===== src/rtl/dpll_freq_lock_ctrl.sv =====
`timescale 1ns/1ps
`default_nettype none
// +--------------------------------------------------------------------------+
// | dpll_freq_lock_ctrl: windowed dco_out edge counter that steps the DCO     |
// | tuning index toward a target count and flags lock/rail conditions.        |
// | Revision: 1.0                                                              |
// +--------------------------------------------------------------------------+
module dpll_freq_lock_ctrl #(
  parameter int WINDOW     = 1024,
  parameter int CNT_W      = 12,
  parameter int SETTLE_CYC = 64,
  parameter int LOCK_WINS  = 4,
  parameter int INIT_TUNE  = 8
) (
  input  logic             clk,
  input  logic             rst_n,
  input  logic             start,
  input  logic [CNT_W-1:0] target_cnt,
  input  logic [CNT_W-1:0] tol,
  input  logic             dco_out,
  output logic [7:0]       dco_code,
  output logic             dco_en,
  output logic             locked,
  output logic             railed,
  output logic             meas_valid,
  output logic [CNT_W-1:0] meas_count
);

  localparam int         WIN_W    = (WINDOW > 1) ? $clog2(WINDOW) : 1;
  localparam int         SET_W    = $clog2(SETTLE_CYC + 1);
  localparam int         LK_W     = $clog2(LOCK_WINS + 1);
  localparam logic [3:0] TUNE_RST = 4'(INIT_TUNE);

  typedef enum logic [1:0] {
    IDLE    = 2'd0,
    MEASURE = 2'd1,
    EVAL    = 2'd2,
    SETTLE  = 2'd3
  } state_t;

  state_t             state_q;
  logic [3:0]         tune_q;
  logic               dco_q;
  logic [CNT_W-1:0]   edge_cnt_q;
  logic [WIN_W-1:0]   win_cnt_q;
  logic [SET_W-1:0]   settle_cnt_q;
  logic [LK_W-1:0]    lock_cnt_q;
  logic               step_q;
  logic               dco_en_q;
  logic               locked_q;
  logic               railed_q;
  logic               meas_valid_q;
  logic [CNT_W-1:0]   meas_count_q;

  logic               rise;
  logic [CNT_W-1:0]   cnt_d;
  logic [CNT_W:0]     cnt_x;
  logic [CNT_W:0]     hi_b;
  logic [CNT_W:0]     lo_b;
  logic               in_band;
  logic               too_fast;
  logic               at_rail;
  logic [3:0]         tune_d;
  logic [LK_W-1:0]    lock_d;

  // Band arithmetic is one bit wider than the counter so target+tol never wraps.
  always_comb begin
    rise  = dco_out & ~dco_q;
    cnt_d = edge_cnt_q;
    if (rise && (edge_cnt_q != '1)) begin
      cnt_d = edge_cnt_q + CNT_W'(1);
    end
    cnt_x    = {1'b0, cnt_d};
    hi_b     = {1'b0, target_cnt} + {1'b0, tol};
    lo_b     = (tol > target_cnt) ? '0 : ({1'b0, target_cnt} - {1'b0, tol});
    in_band  = (cnt_x >= lo_b) && (cnt_x <= hi_b);
    too_fast = (cnt_x > hi_b);
    at_rail  = too_fast ? (tune_q == 4'hF) : (tune_q == 4'h0);
    tune_d   = too_fast ? (tune_q + 4'd1) : (tune_q - 4'd1);
    lock_d   = (lock_cnt_q == LK_W'(LOCK_WINS)) ? lock_cnt_q : (lock_cnt_q + LK_W'(1));
  end

  // The window verdict is registered on the last MEASURE edge so every
  // result is already visible on the outputs during the EVAL cycle.
  always_ff @(posedge clk or negedge rst_n) begin
    if (!rst_n) begin
      state_q      <= IDLE;
      tune_q       <= TUNE_RST;
      dco_q        <= 1'b0;
      edge_cnt_q   <= '0;
      win_cnt_q    <= '0;
      settle_cnt_q <= '0;
      lock_cnt_q   <= '0;
      step_q       <= 1'b0;
      dco_en_q     <= 1'b0;
      locked_q     <= 1'b0;
      railed_q     <= 1'b0;
      meas_valid_q <= 1'b0;
      meas_count_q <= '0;
    end else begin
      dco_q        <= dco_out;
      meas_valid_q <= 1'b0;
      if (!start) begin
        state_q    <= IDLE;
        dco_en_q   <= 1'b0;
        locked_q   <= 1'b0;
        lock_cnt_q <= '0;
        railed_q   <= 1'b0;
      end else begin
        case (state_q)
          IDLE: begin
            state_q    <= MEASURE;
            dco_en_q   <= 1'b1;
            edge_cnt_q <= '0;
            win_cnt_q  <= '0;
          end
          MEASURE: begin
            edge_cnt_q <= cnt_d;
            if (win_cnt_q == WIN_W'(WINDOW - 1)) begin
              state_q      <= EVAL;
              meas_count_q <= cnt_d;
              meas_valid_q <= 1'b1;
              if (in_band) begin
                lock_cnt_q <= lock_d;
                locked_q   <= (lock_d == LK_W'(LOCK_WINS));
                railed_q   <= 1'b0;
                step_q     <= 1'b0;
              end else begin
                lock_cnt_q <= '0;
                locked_q   <= 1'b0;
                railed_q   <= at_rail;
                step_q     <= ~at_rail;
                if (!at_rail) begin
                  tune_q <= tune_d;
                end
              end
            end else begin
              win_cnt_q <= win_cnt_q + WIN_W'(1);
            end
          end
          EVAL: begin
            if (step_q) begin
              state_q      <= SETTLE;
              settle_cnt_q <= '0;
            end else begin
              state_q    <= MEASURE;
              edge_cnt_q <= '0;
              win_cnt_q  <= '0;
            end
          end
          SETTLE: begin
            if (settle_cnt_q == SET_W'(SETTLE_CYC - 1)) begin
              state_q    <= MEASURE;
              edge_cnt_q <= '0;
              win_cnt_q  <= '0;
            end else begin
              settle_cnt_q <= settle_cnt_q + SET_W'(1);
            end
          end
          default: state_q <= IDLE;
        endcase
      end
    end
  end

  assign dco_code   = {tune_q, 4'b0001};
  assign dco_en     = dco_en_q;
  assign locked     = locked_q;
  assign railed     = railed_q;
  assign meas_valid = meas_valid_q;
  assign meas_count = meas_count_q;

endmodule
`default_nettype wire


===== config.mk =====
export PLATFORM = ihp-sg13g2
export DESIGN_NAME = dpll_freq_lock_ctrl
export DESIGN_NICKNAME = d
export VERILOG_FILES = /design/src/rtl/dpll_freq_lock_ctrl.sv
export SDC_FILE = /design/constraint.sdc
export NUM_CORES = 1
export LEC_CHECK = 0
export CELL_PAD_IN_SITES_DETAIL_PLACEMENT = 1
export CELL_PAD_IN_SITES_GLOBAL_PLACEMENT = 2
export CORE_ASPECT_RATIO = 0.7
export CORE_MARGIN = 25
export CORE_UTILIZATION = 44
export CTS_CLUSTER_DIAMETER = 80
export DETAILED_ROUTE_END_ITERATION = 10
export DONT_BUFFER_PORTS = 1
export PLACE_DENSITY_LB_ADDON = 0.1
export SYNTH_ARGS = -nofsm -noshare
export SYNTH_HDL_FRONTEND = slang
export SYNTH_SLANG_ARGS = --single-unit

===== constraint.sdc =====
create_clock -name clk -period 7.7 [get_ports clk]
set_clock_uncertainty 0.15 [all_clocks]
set_input_delay 0.77 -clock clk [delete_from_list [all_inputs] [get_ports clk]]
set_output_delay 0.77 -clock clk [all_outputs]
set_load 0.02 [all_outputs]

===== ihp-sg13g2_excerpts/config.mk =====
# Excerpt of ihp-sg13g2/config.mk
# A value set with ?= is a default, which the design's own settings replace.
export DONT_USE_CELLS += \
sg13g2_lgcp_1 \
sg13g2_sighold \
sg13g2_slgcp_1 \
sg13g2_dfrbp_2
export MIN_ROUTING_LAYER    ?= Metal2
export MAX_ROUTING_LAYER    ?= Metal5

===== ihp-sg13g2_excerpts/tech.lef =====
# Excerpt of ihp-sg13g2/lef/sg13g2_tech.lef
LAYER Metal1
  TYPE ROUTING ;
  DIRECTION HORIZONTAL ;
  PITCH 0.42 ;
  WIDTH 0.16 ;
END Metal1
LAYER Metal2
  TYPE ROUTING ;
  DIRECTION VERTICAL ;
  PITCH 0.48 ;
  WIDTH 0.20 ;
END Metal2
LAYER Metal3
  TYPE ROUTING ;
  DIRECTION HORIZONTAL ;
  PITCH 0.42 ;
  WIDTH 0.20 ;
END Metal3
LAYER Metal4
  TYPE ROUTING ;
  DIRECTION VERTICAL ;
  PITCH 0.48 ;
  WIDTH 0.20 ;
END Metal4
LAYER Metal5
  TYPE ROUTING ;
  DIRECTION HORIZONTAL ;
  PITCH 0.42 ;
  WIDTH 0.20 ;
END Metal5
# Excerpt of ihp-sg13g2/lef/sg13g2_stdcell.lef
SITE CoreSite
  CLASS CORE ;
  SIZE 0.48 BY 3.78 ;
END CoreSite

===== ihp-sg13g2_excerpts/setRC.tcl =====
# Excerpt of ihp-sg13g2/setRC.tcl
# Resistance in kohm and capacitance in pF, per um of wire. Final timing uses extracted values instead.
set_layer_rc -layer Metal2 -resistance 2.53519E-03 -capacitance 1.69121E-04
set_layer_rc -layer Metal3 -resistance 1.54329E-03 -capacitance 1.82832E-04
set_layer_rc -layer Metal4 -resistance 6.31424E-04 -capacitance 1.66454E-04
set_layer_rc -layer Metal5 -resistance 6.84051E-04 -capacitance 8.57431E-05
set_wire_rc -signal -resistance 2.07259E-03 -capacitance 1.73072E-04
set_wire_rc -clock -resistance 2.48603E-03 -capacitance 1.44812E-04

===== ihp-sg13g2_excerpts/cells.lib =====
/* Excerpt of the cell library that the flow read, with its values unchanged. Cells: for some kinds
   of gate, the type with the most instances after synthesis of the first run. Some cells of the
   worst setup path after layout of the first run are included. Delay tables are given for some arcs
   of that path, cut to the rows and columns near its slews and loads. Where several tables fit an
   arc's edges, the slowest sets its delay; tables that set no delay on this path are left out.
   Further tables are examples, with their first few index points only. Other cells, attributes and
   tables are omitted. */
/* ihp-sg13g2/lib/sg13g2_stdcell_typ_1p20V_25C.lib */
library (sg13g2_stdcell_typ_1p20V_25C) {
  delay_model : table_lookup;
  capacitive_load_unit (1,pf);
  leakage_power_unit : "1pW";
  time_unit : "1ns";
  voltage_unit : "1V";
  nom_temperature : 25;
  nom_voltage : 1.2;
  operating_conditions (sg13g2_stdcell_typ_1p20V_25C) {
    process : 1;
    temperature : 25;
    voltage : 1.2;
  }
  power_lut_template (POWER_7x7ds1) {
    variable_1 : input_transition_time;
    variable_2 : total_output_net_capacitance;
  }
  lu_table_template (TIMING_DELAY_7x7ds1) {
    variable_1 : input_net_transition;
    variable_2 : total_output_net_capacitance;
  }
  cell (sg13g2_a221oi_1) {
    area : 14.5152;
    pin (Y) {
      direction : "output";
      function : "!((A1*A2)+(B1*B2)+C1)";
      timing () {
        related_pin : "A1";
        timing_sense : negative_unate;
        timing_type : combinational;
        when : "(A2 * B1 * !B2 * !C1)";
        cell_rise (TIMING_DELAY_7x7ds1) {
          index_1 ("0.0186, 0.0966, 0.174");
          index_2 ("0.001, 0.0234, 0.039");
          values ( \
            "0.10679, 0.30735, 0.444921", \
            "0.135137, 0.3378, 0.475713", \
            "0.154811, 0.360753, 0.498959" \
          );
        }
      }
    }
    pin (A1) {
      direction : "input";
      capacitance : 0.00296655;
      rise_capacitance : 0.00294125;
      fall_capacitance : 0.00299185;
    }
    pin (A2) {
      direction : "input";
      capacitance : 0.00300247;
      rise_capacitance : 0.00305076;
      fall_capacitance : 0.00295419;
    }
    pin (B1) {
      direction : "input";
      capacitance : 0.00292453;
      rise_capacitance : 0.00291621;
      fall_capacitance : 0.00293285;
    }
    pin (B2) {
      direction : "input";
      capacitance : 0.00302059;
      rise_capacitance : 0.00308525;
      fall_capacitance : 0.00295594;
    }
    pin (C1) {
      direction : "input";
      capacitance : 0.0028559;
      rise_capacitance : 0.00293337;
      fall_capacitance : 0.00277843;
    }
  }
  cell (sg13g2_and3_1) {
    area : 12.7008;
    pin (X) {
      direction : "output";
      function : "(A*B*C)";
      timing () {
        related_pin : "C";
        timing_sense : positive_unate;
        timing_type : combinational;
        cell_fall (TIMING_DELAY_7x7ds1) {
          index_1 ("0.174, 0.3294");
          index_2 ("0.001, 0.0234");
          values ( \
            "0.133672, 0.194448", \
            "0.171955, 0.236009" \
          );
        }
      }
    }
    pin (A) {
      direction : "input";
      capacitance : 0.00253572;
      rise_capacitance : 0.0025286;
      fall_capacitance : 0.00254283;
    }
    pin (B) {
      direction : "input";
      capacitance : 0.00251441;
      rise_capacitance : 0.00255653;
      fall_capacitance : 0.00247229;
    }
    pin (C) {
      direction : "input";
      capacitance : 0.00252248;
      rise_capacitance : 0.00257661;
      fall_capacitance : 0.00246835;
    }
  }
  cell (sg13g2_nand2_1) {
    area : 7.2576;
    cell_leakage_power : 81.2456;
    pin (Y) {
      direction : "output";
      function : "!(A*B)";
    }
    pin (A) {
      direction : "input";
      capacitance : 0.00288593;
      rise_capacitance : 0.00292764;
      fall_capacitance : 0.00284422;
    }
    pin (B) {
      direction : "input";
      capacitance : 0.00297812;
      rise_capacitance : 0.00309603;
      fall_capacitance : 0.0028602;
    }
  }
  cell (sg13g2_nand2b_2) {
    area : 14.5152;
    pin (Y) {
      direction : "output";
      function : "!(!A_N*B)";
      timing () {
        related_pin : "A_N";
        timing_sense : positive_unate;
        timing_type : combinational;
        cell_rise (TIMING_DELAY_7x7ds1) {
          index_1 ("0.0186, 0.0966");
          index_2 ("0.001, 0.0468");
          values ( \
            "0.0679004, 0.13623", \
            "0.107314, 0.176272" \
          );
        }
      }
    }
    pin (A_N) {
      direction : "input";
      capacitance : 0.00219968;
      rise_capacitance : 0.00223209;
      fall_capacitance : 0.00216728;
    }
    pin (B) {
      direction : "input";
      capacitance : 0.00561566;
      rise_capacitance : 0.00570838;
      fall_capacitance : 0.00552294;
    }
  }
  cell (sg13g2_nor2_1) {
    area : 7.2576;
    cell_leakage_power : 82.9235;
    pin (Y) {
      direction : "output";
      function : "!(A+B)";
    }
    pin (A) {
      direction : "input";
      capacitance : 0.00304068;
      rise_capacitance : 0.00301218;
      fall_capacitance : 0.00306918;
    }
    pin (B) {
      direction : "input";
      capacitance : 0.00291906;
      rise_capacitance : 0.00299277;
      fall_capacitance : 0.00284534;
    }
  }
  cell (sg13g2_o21ai_1) {
    area : 9.072;
    cell_leakage_power : 126.64;
    pin (Y) {
      direction : "output";
      function : "!((A1+A2)*B1)";
      timing () {
        related_pin : "A1";
        timing_sense : negative_unate;
        timing_type : combinational;
        cell_fall (TIMING_DELAY_7x7ds1) {
          index_1 ("0.3294, 0.6408");
          index_2 ("0.0234, 0.039, 0.0648");
          values ( \
            "0.254549, 0.329951, 0.444608", \
            "0.328458, 0.419869, 0.550991" \
          );
        }
      }
      internal_power () {
        related_pin : "B1";
        rise_power (POWER_7x7ds1) {
          index_1 ("0.0186, 0.0966");
          index_2 ("0.001, 0.0234");
          values ( \
            "0.00172614, 0.00224959", \
            "0.00156982, 0.00200902" \
          );
        }
      }
    }
    pin (A1) {
      direction : "input";
      capacitance : 0.00337155;
      rise_capacitance : 0.00346418;
      fall_capacitance : 0.00327892;
    }
    pin (A2) {
      direction : "input";
      capacitance : 0.0033406;
      rise_capacitance : 0.00352754;
      fall_capacitance : 0.00315366;
    }
    pin (B1) {
      direction : "input";
      capacitance : 0.00320963;
      rise_capacitance : 0.00329962;
      fall_capacitance : 0.00311964;
    }
  }
  cell (sg13g2_or3_1) {
    area : 12.7008;
    pin (X) {
      direction : "output";
      function : "(A+B+C)";
      timing () {
        related_pin : "A";
        timing_sense : positive_unate;
        timing_type : combinational;
        cell_rise (TIMING_DELAY_7x7ds1) {
          index_1 ("0.0186, 0.0966, 0.174, 0.3294, 0.6408");
          index_2 ("0.001, 0.0234, 0.039, 0.0648");
          values ( \
            "0.0645564, 0.132197, 0.175907, 0.247575", \
            "0.105442, 0.173477, 0.217147, 0.288899", \
            "0.133239, 0.202366, 0.245998, 0.317735", \
            "0.174046, 0.245745, 0.289029, 0.360503", \
            "0.231771, 0.310101, 0.353214, 0.424589" \
          );
        }
      }
    }
    pin (A) {
      direction : "input";
      capacitance : 0.00259423;
      rise_capacitance : 0.00260481;
      fall_capacitance : 0.00258366;
    }
    pin (B) {
      direction : "input";
      capacitance : 0.00252763;
      rise_capacitance : 0.00256438;
      fall_capacitance : 0.00249088;
    }
    pin (C) {
      direction : "input";
      capacitance : 0.00240308;
      rise_capacitance : 0.00249939;
      fall_capacitance : 0.00230678;
    }
  }
}

; Cells and area after synthesis of the first run, for the excerpt's cell types
[synth_cells_by_type]
columns = cell_type, count, total_area_um2
row1 = o21ai_1, 78, 707.6
row2 = nand2_1, 62, 450.0
row3 = nor2_1, 59, 428.2
row4 = a221oi_1, 15, 217.7
row5 = and3_1, 7, 88.9
row6 = or3_1, 4, 50.8
row7 = nand2b_2, 3, 43.5
row8 = other types (34), 436, 6817.7
row9 = total, 664, 8804.5

; Cell delays on the worst setup path of the routed design of the first run
; Loads are pin plus wire capacitance. Wire resistance can move a delay away from a plain table lookup.
[layout_launch]
path_type = input port to flip-flop
input_arrival_ns = 0.7700
[layout_path_arcs]
columns = cell_type, pins, edge_in_out, wire_delay_in_ns, input_transition_ns, fanout, load_pF, arc_delay_ns, out_arrival_ns
row1 = nand2b_2, A_N->Y, rise->rise, 0.0007, 0.0015, 8, 0.0374, 0.1133, 0.8840
row2 = o21ai_1, B1->Y, rise->fall, 0.0004, 0.0896, 2, 0.0115, 0.1020, 0.9864
row3 = a221oi_1, A1->Y, fall->rise, 0.0002, 0.0859, 5, 0.0264, 0.3594, 1.3460
row4 = o21ai_1, A1->Y, rise->fall, 0.0006, 0.3810, 5, 0.0262, 0.2806, 1.6271
row5 = a22oi_1, A2->Y, fall->rise, 0.0004, 0.2064, 4, 0.0217, 0.2530, 1.8806
row6 = xor2_1, B->X, rise->fall, 0.0003, 0.2162, 1, 0.0059, 0.1231, 2.0039
row7 = a221oi_1, A2->Y, fall->rise, 0.0001, 0.0852, 2, 0.0093, 0.2186, 2.2226
row8 = nand4_1, A->Y, rise->fall, 0.0001, 0.1817, 2, 0.0132, 0.2130, 2.4357
row9 = and3_1, C->X, fall->fall, 0.0002, 0.1903, 1, 0.0059, 0.1510, 2.5869
row10 = a221oi_1, A1->Y, fall->rise, 0.0001, 0.0340, 2, 0.0105, 0.1975, 2.7845
row11 = or3_1, A->X, rise->rise, 0.0000, 0.1926, 7, 0.0310, 0.2285, 3.0130
row12 = and4_1, C->X, rise->rise, 0.0006, 0.1326, 1, 0.0034, 0.1828, 3.1965
row13 = or3_1, A->X, rise->rise, 0.0000, 0.0410, 1, 0.0020, 0.0793, 3.2758
[layout_path_end]
arrival_ns = 3.2758
required_ns = 7.6176
path_slack_ns = 4.3418

==> results, run 1 <==
- The flow ran to the end, and the final reports show no timing, DRC or antenna violations.
- Entering global routing, the biggest net connects 57 pins.
- The cell type of the slowest stage on the worst timing path is sg13g2_a221oi_1.
- The share of synthesized area in the top cell type comes to 0.3116.
- Measured against its own limit, the worst slew margin works out to 0.8367.
- The wire length per cell after detailed routing is 28.69 um.
- Setup violations remaining at the end of the flow were counted as 0.
- The wire length of the first global-routing pass is 30.17 mm.
- By instance count, the cell type seen most on the critical path is sg13g2_a221oi_1.
- The average via count per standard cell is 6.808.
- The net count of the finished layout is 665.
- The cts-stage hold buffer count is 0.
- The number of nets with antenna violations after detailed routing is 0.
- The routed wire length is 18.22 mm.
- In this run the critical register-to-register path is captured at tune_q[2].
- The routed length on Metal2 is 9.447 mm.
- The signal on the critical path passes through nand2b_2, o21ai_1, a221oi_1, o21ai_1, a22oi_1, xor2_1, a221oi_1, nand4_1, and3_1, a221oi_1, or3_1, and4_1, or3_1.
- Of the cells placed in the final design, the portion with a size suffix greater than 1 is 0.04567.
- For this run, the top clock speed supported by timing is about 300 MHz.
- The cell area power density is 76.08 nW/um^2.
- The CTS buffer count is 9.
- The post-synthesis instance total is 664.
- The die footprint is 36880 sq um.
- The layout overhead on the synthesized area is -3.998%.
- In this design, the stage delay of the slowest critical-path cell is about 0.36 ns.
- The last weighted congestion value of the routability-driven placer is 0.4801.
- For the worst setup path, the data arrival time is between 3 and 4 ns.
- Pin placement for this block handled 52 I/O pins.
- The class of the tightest hold or removal check is register to register.
- The largest driver fanout on the critical path is 8.
- The total global routing overflow is 0.
- The measured slew at the worst slew-check pin is around 0.41 ns.
- TritonCTS built the clock tree.
- The die is around 220 um wide.
- The effective utilization at floorplan is 0.4609.
- The standard-cell row count is 30.
- For this block, the initial DRC count from the detailed router was 204.
- The origin of the worst min-delay path is settle_cnt_q[6].
- The placed wire-length estimate after detailed placement is 14.39 mm.
- The number of cell instances on the worst register-to-register path is 13.
- The number of gates given a new drive strength after cts is 0.
- The first-pass detailed-route iteration total is 4.
- The number of buffers inserted to repair setup after CTS is 0.
- In the detailed route, the total length drawn on Metal3 is 8.679 mm.
- The clock passes through at most 2 buffers.
- The worst voltage drop across the vdd grid is 0.8372 mV.
- The count of inserted tapcells is 0.
- The final critical-path share of the clock period is 0.4361.
- The clock-pin slew on the worst setup and hold paths is about 0.030 ns.
- The library cell used as clock root buffer is sg13g2_buf_8.
- For hold timing, the worst endpoint is settle_cnt_q[6].
- The synthesized flop and latch total is 56.
- At the worst endpoint, the required time is 7.62 ns.
- 0 antenna diodes ended up in the layout.
- The hold violation count in the final report is 0.
- The floorplan step set the die height to about 170 um.
- The largest area contributor in the synthesized netlist is sg13g2_dfrbpq_1.
- Counting instances, the worst hold path has a depth of 1.
- Across the run, the number of max-cap violations was 0.
- Counting distinct cell types in the post-synthesis netlist gives slightly above 40.
- The core region is 19110 sq um.
- Buffers placed on the I/O ports in this run total 0.
- The H-tree level count is 3.
- The worst register-to-register path has a setup slack of 4.75 ns.
- The launch instance of the worst register-to-register path is edge_cnt_q[3].
- The number of pins exceeding their max-slew limit in the final report was 0.
- The number of max-fanout violations in the final report came to 0.
- The kind of cell with the highest combined delay along the critical path is compound AO/OA/AOI/OAI gates.
- The filler cell count is roughly 1400.
- The category of the worst setup path launch point is an input pin.
- The average instance in the mapped netlist occupies 13.26 sq um.
- Wire segments on Metal4 add up to roughly 91 um in the final route.
- The time the worst path needs with I/O delays and setup is 3.358 ns.
- The worst hold slack is 0.1262 ns.
- The number of global-route vias before repair is between 4000 and 5000.
- The initial antenna violation count is 0.
- The DRC violation count after routing is 0.
- The share of the Yosys chip area taken by registers is 0.3116.
- The sum of negative setup slack is 0 ns.
- At the later pin of the worst-skew pair, clock insertion delay measures 0.18 ns.
- For this run, the total global-route usage over all layers was measured as 0.06783.
- The count of clock tree sinks is 56.
- Setup repair after global routing left no endpoint under its margin.
- The worst setup path is captured at a register.
- Together, buffers and inverters on the worst path number 0.
- Summing every instance area after synthesis gives slightly below 9000 sq um.
- The category of the most critical setup path is input pin to register.
- The total vias in the final route is about 4300.
- The number of warnings printed during yosys synthesis is 1.
- Yosys attributes the largest share of cell area to sg13g2_dfrbpq_1 31%, sg13g2_o21ai_1 8.0%, sg13g2_nand2_1 5.1%.
- Summed over all cells, the static leakage comes to between 600 and 700 nW.
## registers in the layout (all words and copies together) (netlist names)
| name | flops |
|---|---|
| lock_cnt_q | 3 |
| edge_cnt_q | 12 |
| dco_en | 1 |
| locked | 1 |
| state_q | 2 |
| dco_q | 1 |
| win_cnt_q | 10 |
| step_q | 1 |
| railed | 1 |
| settle_cnt_q | 7 |
| meas_valid | 1 |
| meas_count | 12 |
| tune_q | 4 |
## cell usage in the layout (no fill, tap or decap), drive strengths merged
cell type   n
o21ai      78
buf        24
dfrbpq     56
nor4        9
mux2       11
nor2       59
nand3      24
nor2b      18
nand3b      4
and3        7
xnor2      22
and2       24
a21o       14
nor3       25
a221oi     15
inv        32
or2        10
tiehi       1
a22oi      21
tielo       3
or3         4
nand2      62
xor2       12
a21oi      50
nand4      17
or4         2
nand2b     25
and4        6
## synth_stat cells, drive strengths merged
cell type and n:
o21ai 78, nand2 62, nor2 59, dfrbpq 56
buf 55, a21oi 50, inv 32, nand2b 25
nor3 25, and2 24, nand3 24, xnor2 22
a22oi 21, nor2b 18, nand4 17, a221oi 15
a21o 14, xor2 12, mux2 11, or2 10
nor4 9, and3 7, and4 6, nand3b 4
or3 4, or4 2, tiehi 1, tielo 1
## metrics by stage
step	util	cell area, sq um	setup slack [ns]	power (mW)	cells
after floorplan	-	8820	4.638	0.4859	666
after global placement	0.4313	8241	4.288	0.4860	626
after detailed placement	0.4313	8241	4.145	0.4884	626
after CTS	0.4425	8453	4.338	0.6462	635
after global routing	0.4425	8453	4.057	0.6692	635
final	0.4425	8453	4.342	0.6431	635
## how the worst max path moves through the flow
stage | start | endpoint | slack [ns] | cells past startpoint
3_3_place_gp | target_cnt[0] | tune_q[2] | 4.29 | 13
4_1_cts | target_cnt[0] | tune_q[2] | 4.34 | 13
2_1_floorplan | target_cnt[0] | tune_q[2] | 4.64 | 17
6_report | target_cnt[0] | tune_q[2] | 4.34 | 13
3_5_place_dp | target_cnt[0] | tune_q[2] | 4.14 | 13
5_1_grt | target_cnt[0] | railed | 4.06 | 13
## report_power, final
group | internal, mW | total [mW] | switching [mW]
Sequential | 0.398 | 0.401 | 0.00339
Clock | 0.0861 | 0.158 | 0.0713
Combinational | 0.0343 | 0.0838 | 0.0495
Total | 0.518 | 0.643 | 0.124
## per-layer routing
metal	share of wire	track usage
Metal2	0.52	0.1588
Metal3	0.48	0.1167
Metal5	0	0
Metal4	0.0050	0
## cells by family (layout without fill, tap and decap cells)
family	after synthesis	after routing	share of synthesized area
compound gates	178	178	0.2060
xor+xnor	34	34	0.05605
buf+inv	87	56	0.09850
flops	56	56	0.3116
mux	11	11	0.02287
other cells	2	4	0.001649
simple gates	296	296	0.3033
## cell type report
class	instances	area, sq um	share of cell area
repair buffers	15	108.9	0.01288
multi-input cells	519	5180	0.6128
tie cells	4	29.03	0.003434
inverters	32	179.6	0.02125
clock buffers	9	212.3	0.02511
flip-flops and latches	56	2743	0.3245
No activity file was read; power rests on OpenSTA's default activity.
==> inputs of run 2 (changes only) <==
--- a/config.mk
+++ b/config.mk
@@ -9,7 +9,7 @@
 export CELL_PAD_IN_SITES_GLOBAL_PLACEMENT = 2
 export CORE_ASPECT_RATIO = 0.7
 export CORE_MARGIN = 25
-export CORE_UTILIZATION = 44
+export CORE_UTILIZATION = 37
 export CTS_CLUSTER_DIAMETER = 80
 export DETAILED_ROUTE_END_ITERATION = 10
 export DONT_BUFFER_PORTS = 1
==> constraint.sdc (replaced) <==
create_clock -name clk -period 2.8 [get_ports clk]
set_clock_uncertainty 0.15 [all_clocks]
set_input_delay 0.28 -clock clk [delete_from_list [all_inputs] [get_ports clk]]
set_output_delay 0.28 -clock clk [all_outputs]
set_load 0.02 [all_outputs]
==> results, run 2 (same netlist as run 1, synthesis figures left out) <==
- The register-to-register path setup slack is 0.20 ns (-4.55 ns).
- STA classifies the critical path startpoint as an input pin.
- The port buffer count is 0 (unchanged).
- The final net count was 699 (+5.1%).
- The number of endpoints failing setup at the final stage is 0 (unchanged).
- The most frequent standard cell in the layout excluding fill and tap cells is sg13g2_o21ai_1.
- The placed wire-length estimate after detailed placement is 15.48 mm (+7.6%).
- The hold violation count in the final report is 0 (unchanged).
- The largest driver fanout on the critical path is 9 (+1).
- The total vias in the final route is 4497 (+4.0%).
- The first-pass detailed-route iteration total is 4 (unchanged).
- The number of placed I/O pins came to 52 (unchanged).
- The share of post-route cells with drive strength above 1 came to 0.07324 (+0.02757).
- The sum of negative setup slack came to 0 ns (unchanged).
- The cell family with the largest share of critical-path delay is compound AO/OA/AOI/OAI gates.
- The effective utilization at floorplan is 0.3840 (-0.07690).
- The pin count of the biggest net entering global routing is 57 (unchanged).
- The clock-pin slew on the worst setup and hold paths is 0.03 ns (about the same).
- The number of max-fanout violations in the final report was 0 (unchanged).
- The routed wire length is 19.74 mm (+8.3%).
- The average via count per standard cell was 6.722 (-1.3%).
- The DRC violation count after routing is 0 (unchanged).
- The endpoint identified for the worst register-to-register timing path is tune_q[2].
- The die footprint was 41970 sq um (+14%).
- Setup repair after global routing could not meet its margin everywhere.
- In this run the critical register-to-register path is launched from edge_cnt_q[5].
- The largest individual stage delay along the critical path comes from the cell sg13g2_a221oi_1.
- The worst hold path belongs to the class input pin to register.
- The maximum buffer depth of the clock tree came to 2 (unchanged).
- The total of max-cap violations is 0 (unchanged).
- In the finished design, the share of the clock period the worst path needs comes to 0.9429.
- The leakage power of the design is 853.6 nW (+34%).
- In this run the worst setup path begins at target_cnt[2].
- The placed instance area is 8428 sq um (+2.3%).
- The number of diodes added for antenna fixing was 0 (unchanged).
- The worst slew margin relative to its limit is 0.8656 (+0.02891).
- The storage element area was 2754 sq um (+0.40%).
- The number of DRC markers in iteration 0 came to 189 (-7.4%).
- The endpoint kind of the worst setup timing path is a register.
- The run finished with clean final reports.
- The final non-filler cell total is 669 (+5.4%).
- The worst endpoint required time is 2.70 ns (-4.92 ns).
- The number of cells in the design after placement is 651 (+4.0%).
- The number of nets with antenna violations after detailed routing is 0 (unchanged).
- The worst voltage drop across the vdd grid was 3.542 mV (+320%).
- The cell area power density is 203.3 nW/um^2 (+170%).
- The vertical extent of the die was 179.1 um (+6.4%).
- The finished layout cell area came to 8773 sq um (+3.8%).
- The wire length per cell after detailed routing was 29.50 um (+2.8%).
- The critical path depth was 14 (+1).
- The library cells used most frequently in the layout, excluding fill and tap cells, are 78 x sg13g2_o21ai_1, 61 x sg13g2_nand2_1, 58 x sg13g2_nor2_1, 50 x sg13g2_dfrbpq_1.
- The standard cell core area is 22930 sq um (+20%).
- The initial antenna violation count is 0 (unchanged).
- The top achievable clock speed is ~380 MHz.
- The library cell used as clock root buffer is sg13g2_buf_8.
- The count of clock tree sinks is 56 (unchanged).
- The time the worst path needs with I/O delays and setup is approximately 2.6 ns.
- The number of pins exceeding their max-slew limit in the final report was 0 (unchanged).
- The measured slew at the worst slew-check pin is 0.3371 ns (-0.07249 ns).
- The CTS buffer count is 9 (unchanged).
- The standard-cell row count is 33 (+10%).
- The width of the die is 234.4 um (+7.0%).
- The area of the multi-input gates is 5218 sq um (+0.74%).
- The arrival time of the worst setup path came to 2.54 ns (-0.74 ns).
- The critical path goes through nand2b_1, nand2_1, a221oi_1, o21ai_1, a22oi_1, xor2_1, a221oi_1, nand4_1, and3_1, a221oi_1, or3_2, buf_1, a22oi_1, o21ai_1.
- The total track usage was 0.06396 (-0.003871).
- The worst-skew pair later-pin latency is 0.18 ns (about the same).
- The delay of the slowest cell on the worst path came to 0.31 ns (-0.05 ns).
- The total global routing overflow is 0 (unchanged).
- The H-tree level count is 3 (unchanged).
- The TritonCTS clock tree is done.
- The worst hold slack is 0.03837 ns (-0.08779 ns).
- The count of inserted tapcells was 0 (unchanged).
- The final standard cell utilization of the core is 0.3825 (-0.05990).
- The filler cell count is 1703 (+21%).
- The number of cell instances on the worst register-to-register path is 15 (+2).
- The worst setup path is of the input pin to register kind.
- The number of global-route vias before repair came to 4887 (+5.6%).
- The last weighted congestion value of the routability-driven placer is 0.4880 (+1.6%).
- Counting stages on the worst path, the most repeated cell is sg13g2_a221oi_1.
- The wire length of the first global-routing pass is 31.59 mm (+4.7%).
- The buffering stage count on the worst path with inverters included is 1 (+1).
- The layout overhead on the synthesized area is -0.3709%.
- Following the worst setup path forward leads to its endpoint at railed.
[run 2: worst reg2reg max path, stage by stage (launching register included)]
cell and delay [ns]:
sg13g2_dfrbpq_2 0.20, sg13g2_nand4_1 0.14, sg13g2_buf_1 0.12, sg13g2_or4_1 0.21, sg13g2_buf_1 0.09, sg13g2_and2_1 0.08, sg13g2_or4_1 0.22, sg13g2_a21oi_2 0.10
sg13g2_a21oi_1 0.09, sg13g2_a21oi_2 0.09, sg13g2_o21ai_1 0.13, sg13g2_a221oi_1 0.32, sg13g2_nor2b_2 0.20, sg13g2_and2_2 0.13, sg13g2_a221oi_1 0.08, sg13g2_or3_1 0.14
[run 2: cell type report]
type / count / share of cell area
inverter: 32 / 0.02048
timing repair buffer: 49 / 0.04323
sequential: 56 / 0.3140
clock buffer: 9 / 0.02420
multi-input combinational: 519 / 0.5948
tie: 4 / 0.003309
[run 2: metrics by stage]
stage,power [mW],setup slack (ns)
global placement,1.348,0.1017
finish,1.784,0.1600
detailed placement,1.353,-0.01212
floorplan,1.336,0.2279
global route,1.863,-0.05422
CTS,1.792,0.06890
[run 2: repair_timing]
action / CTS / global route
endpoints found under the setup margin: 0 / 10
hold buffers: 1 / 0
endpoints found under the hold margin: 1 / 0
setup buffers: 0 / 8
gates resized for setup: 0 / 16
[run 2: how the worst min path moves through the flow]
| stage | from | endpoint | slack [ns] | cells after the start |
|---|---|---|---|---|
| finish | start | dco_en | 0.04 | 2 |
| global route | start | dco_en | 0.03 | 2 |
| CTS | start | dco_en | 0.03 | 2 |
| detailed placement | settle_cnt_q[6] | settle_cnt_q[6] | 0.12 | 1 |
| global placement | settle_cnt_q[6] | settle_cnt_q[6] | 0.12 | 1 |
| floorplan | settle_cnt_q[6] | settle_cnt_q[6] | 0.11 | 1 |
[run 2: routing by layer]
metal	share of wire	wire [um]	GRT usage
Metal5	0	0	0
Metal3	0.49	9714	0.1132
Metal4	0.0064	126	0
Metal2	0.50	9897	0.1460
[run 2: where the power goes]
| group | internal (mW) | switching [mW] |
|---|---|---|
| registers | 1.09 | 0.00894 |
| logic | 0.102 | 0.144 |
| clock network | 0.237 | 0.197 |
| total | 1.43 | 0.349 |
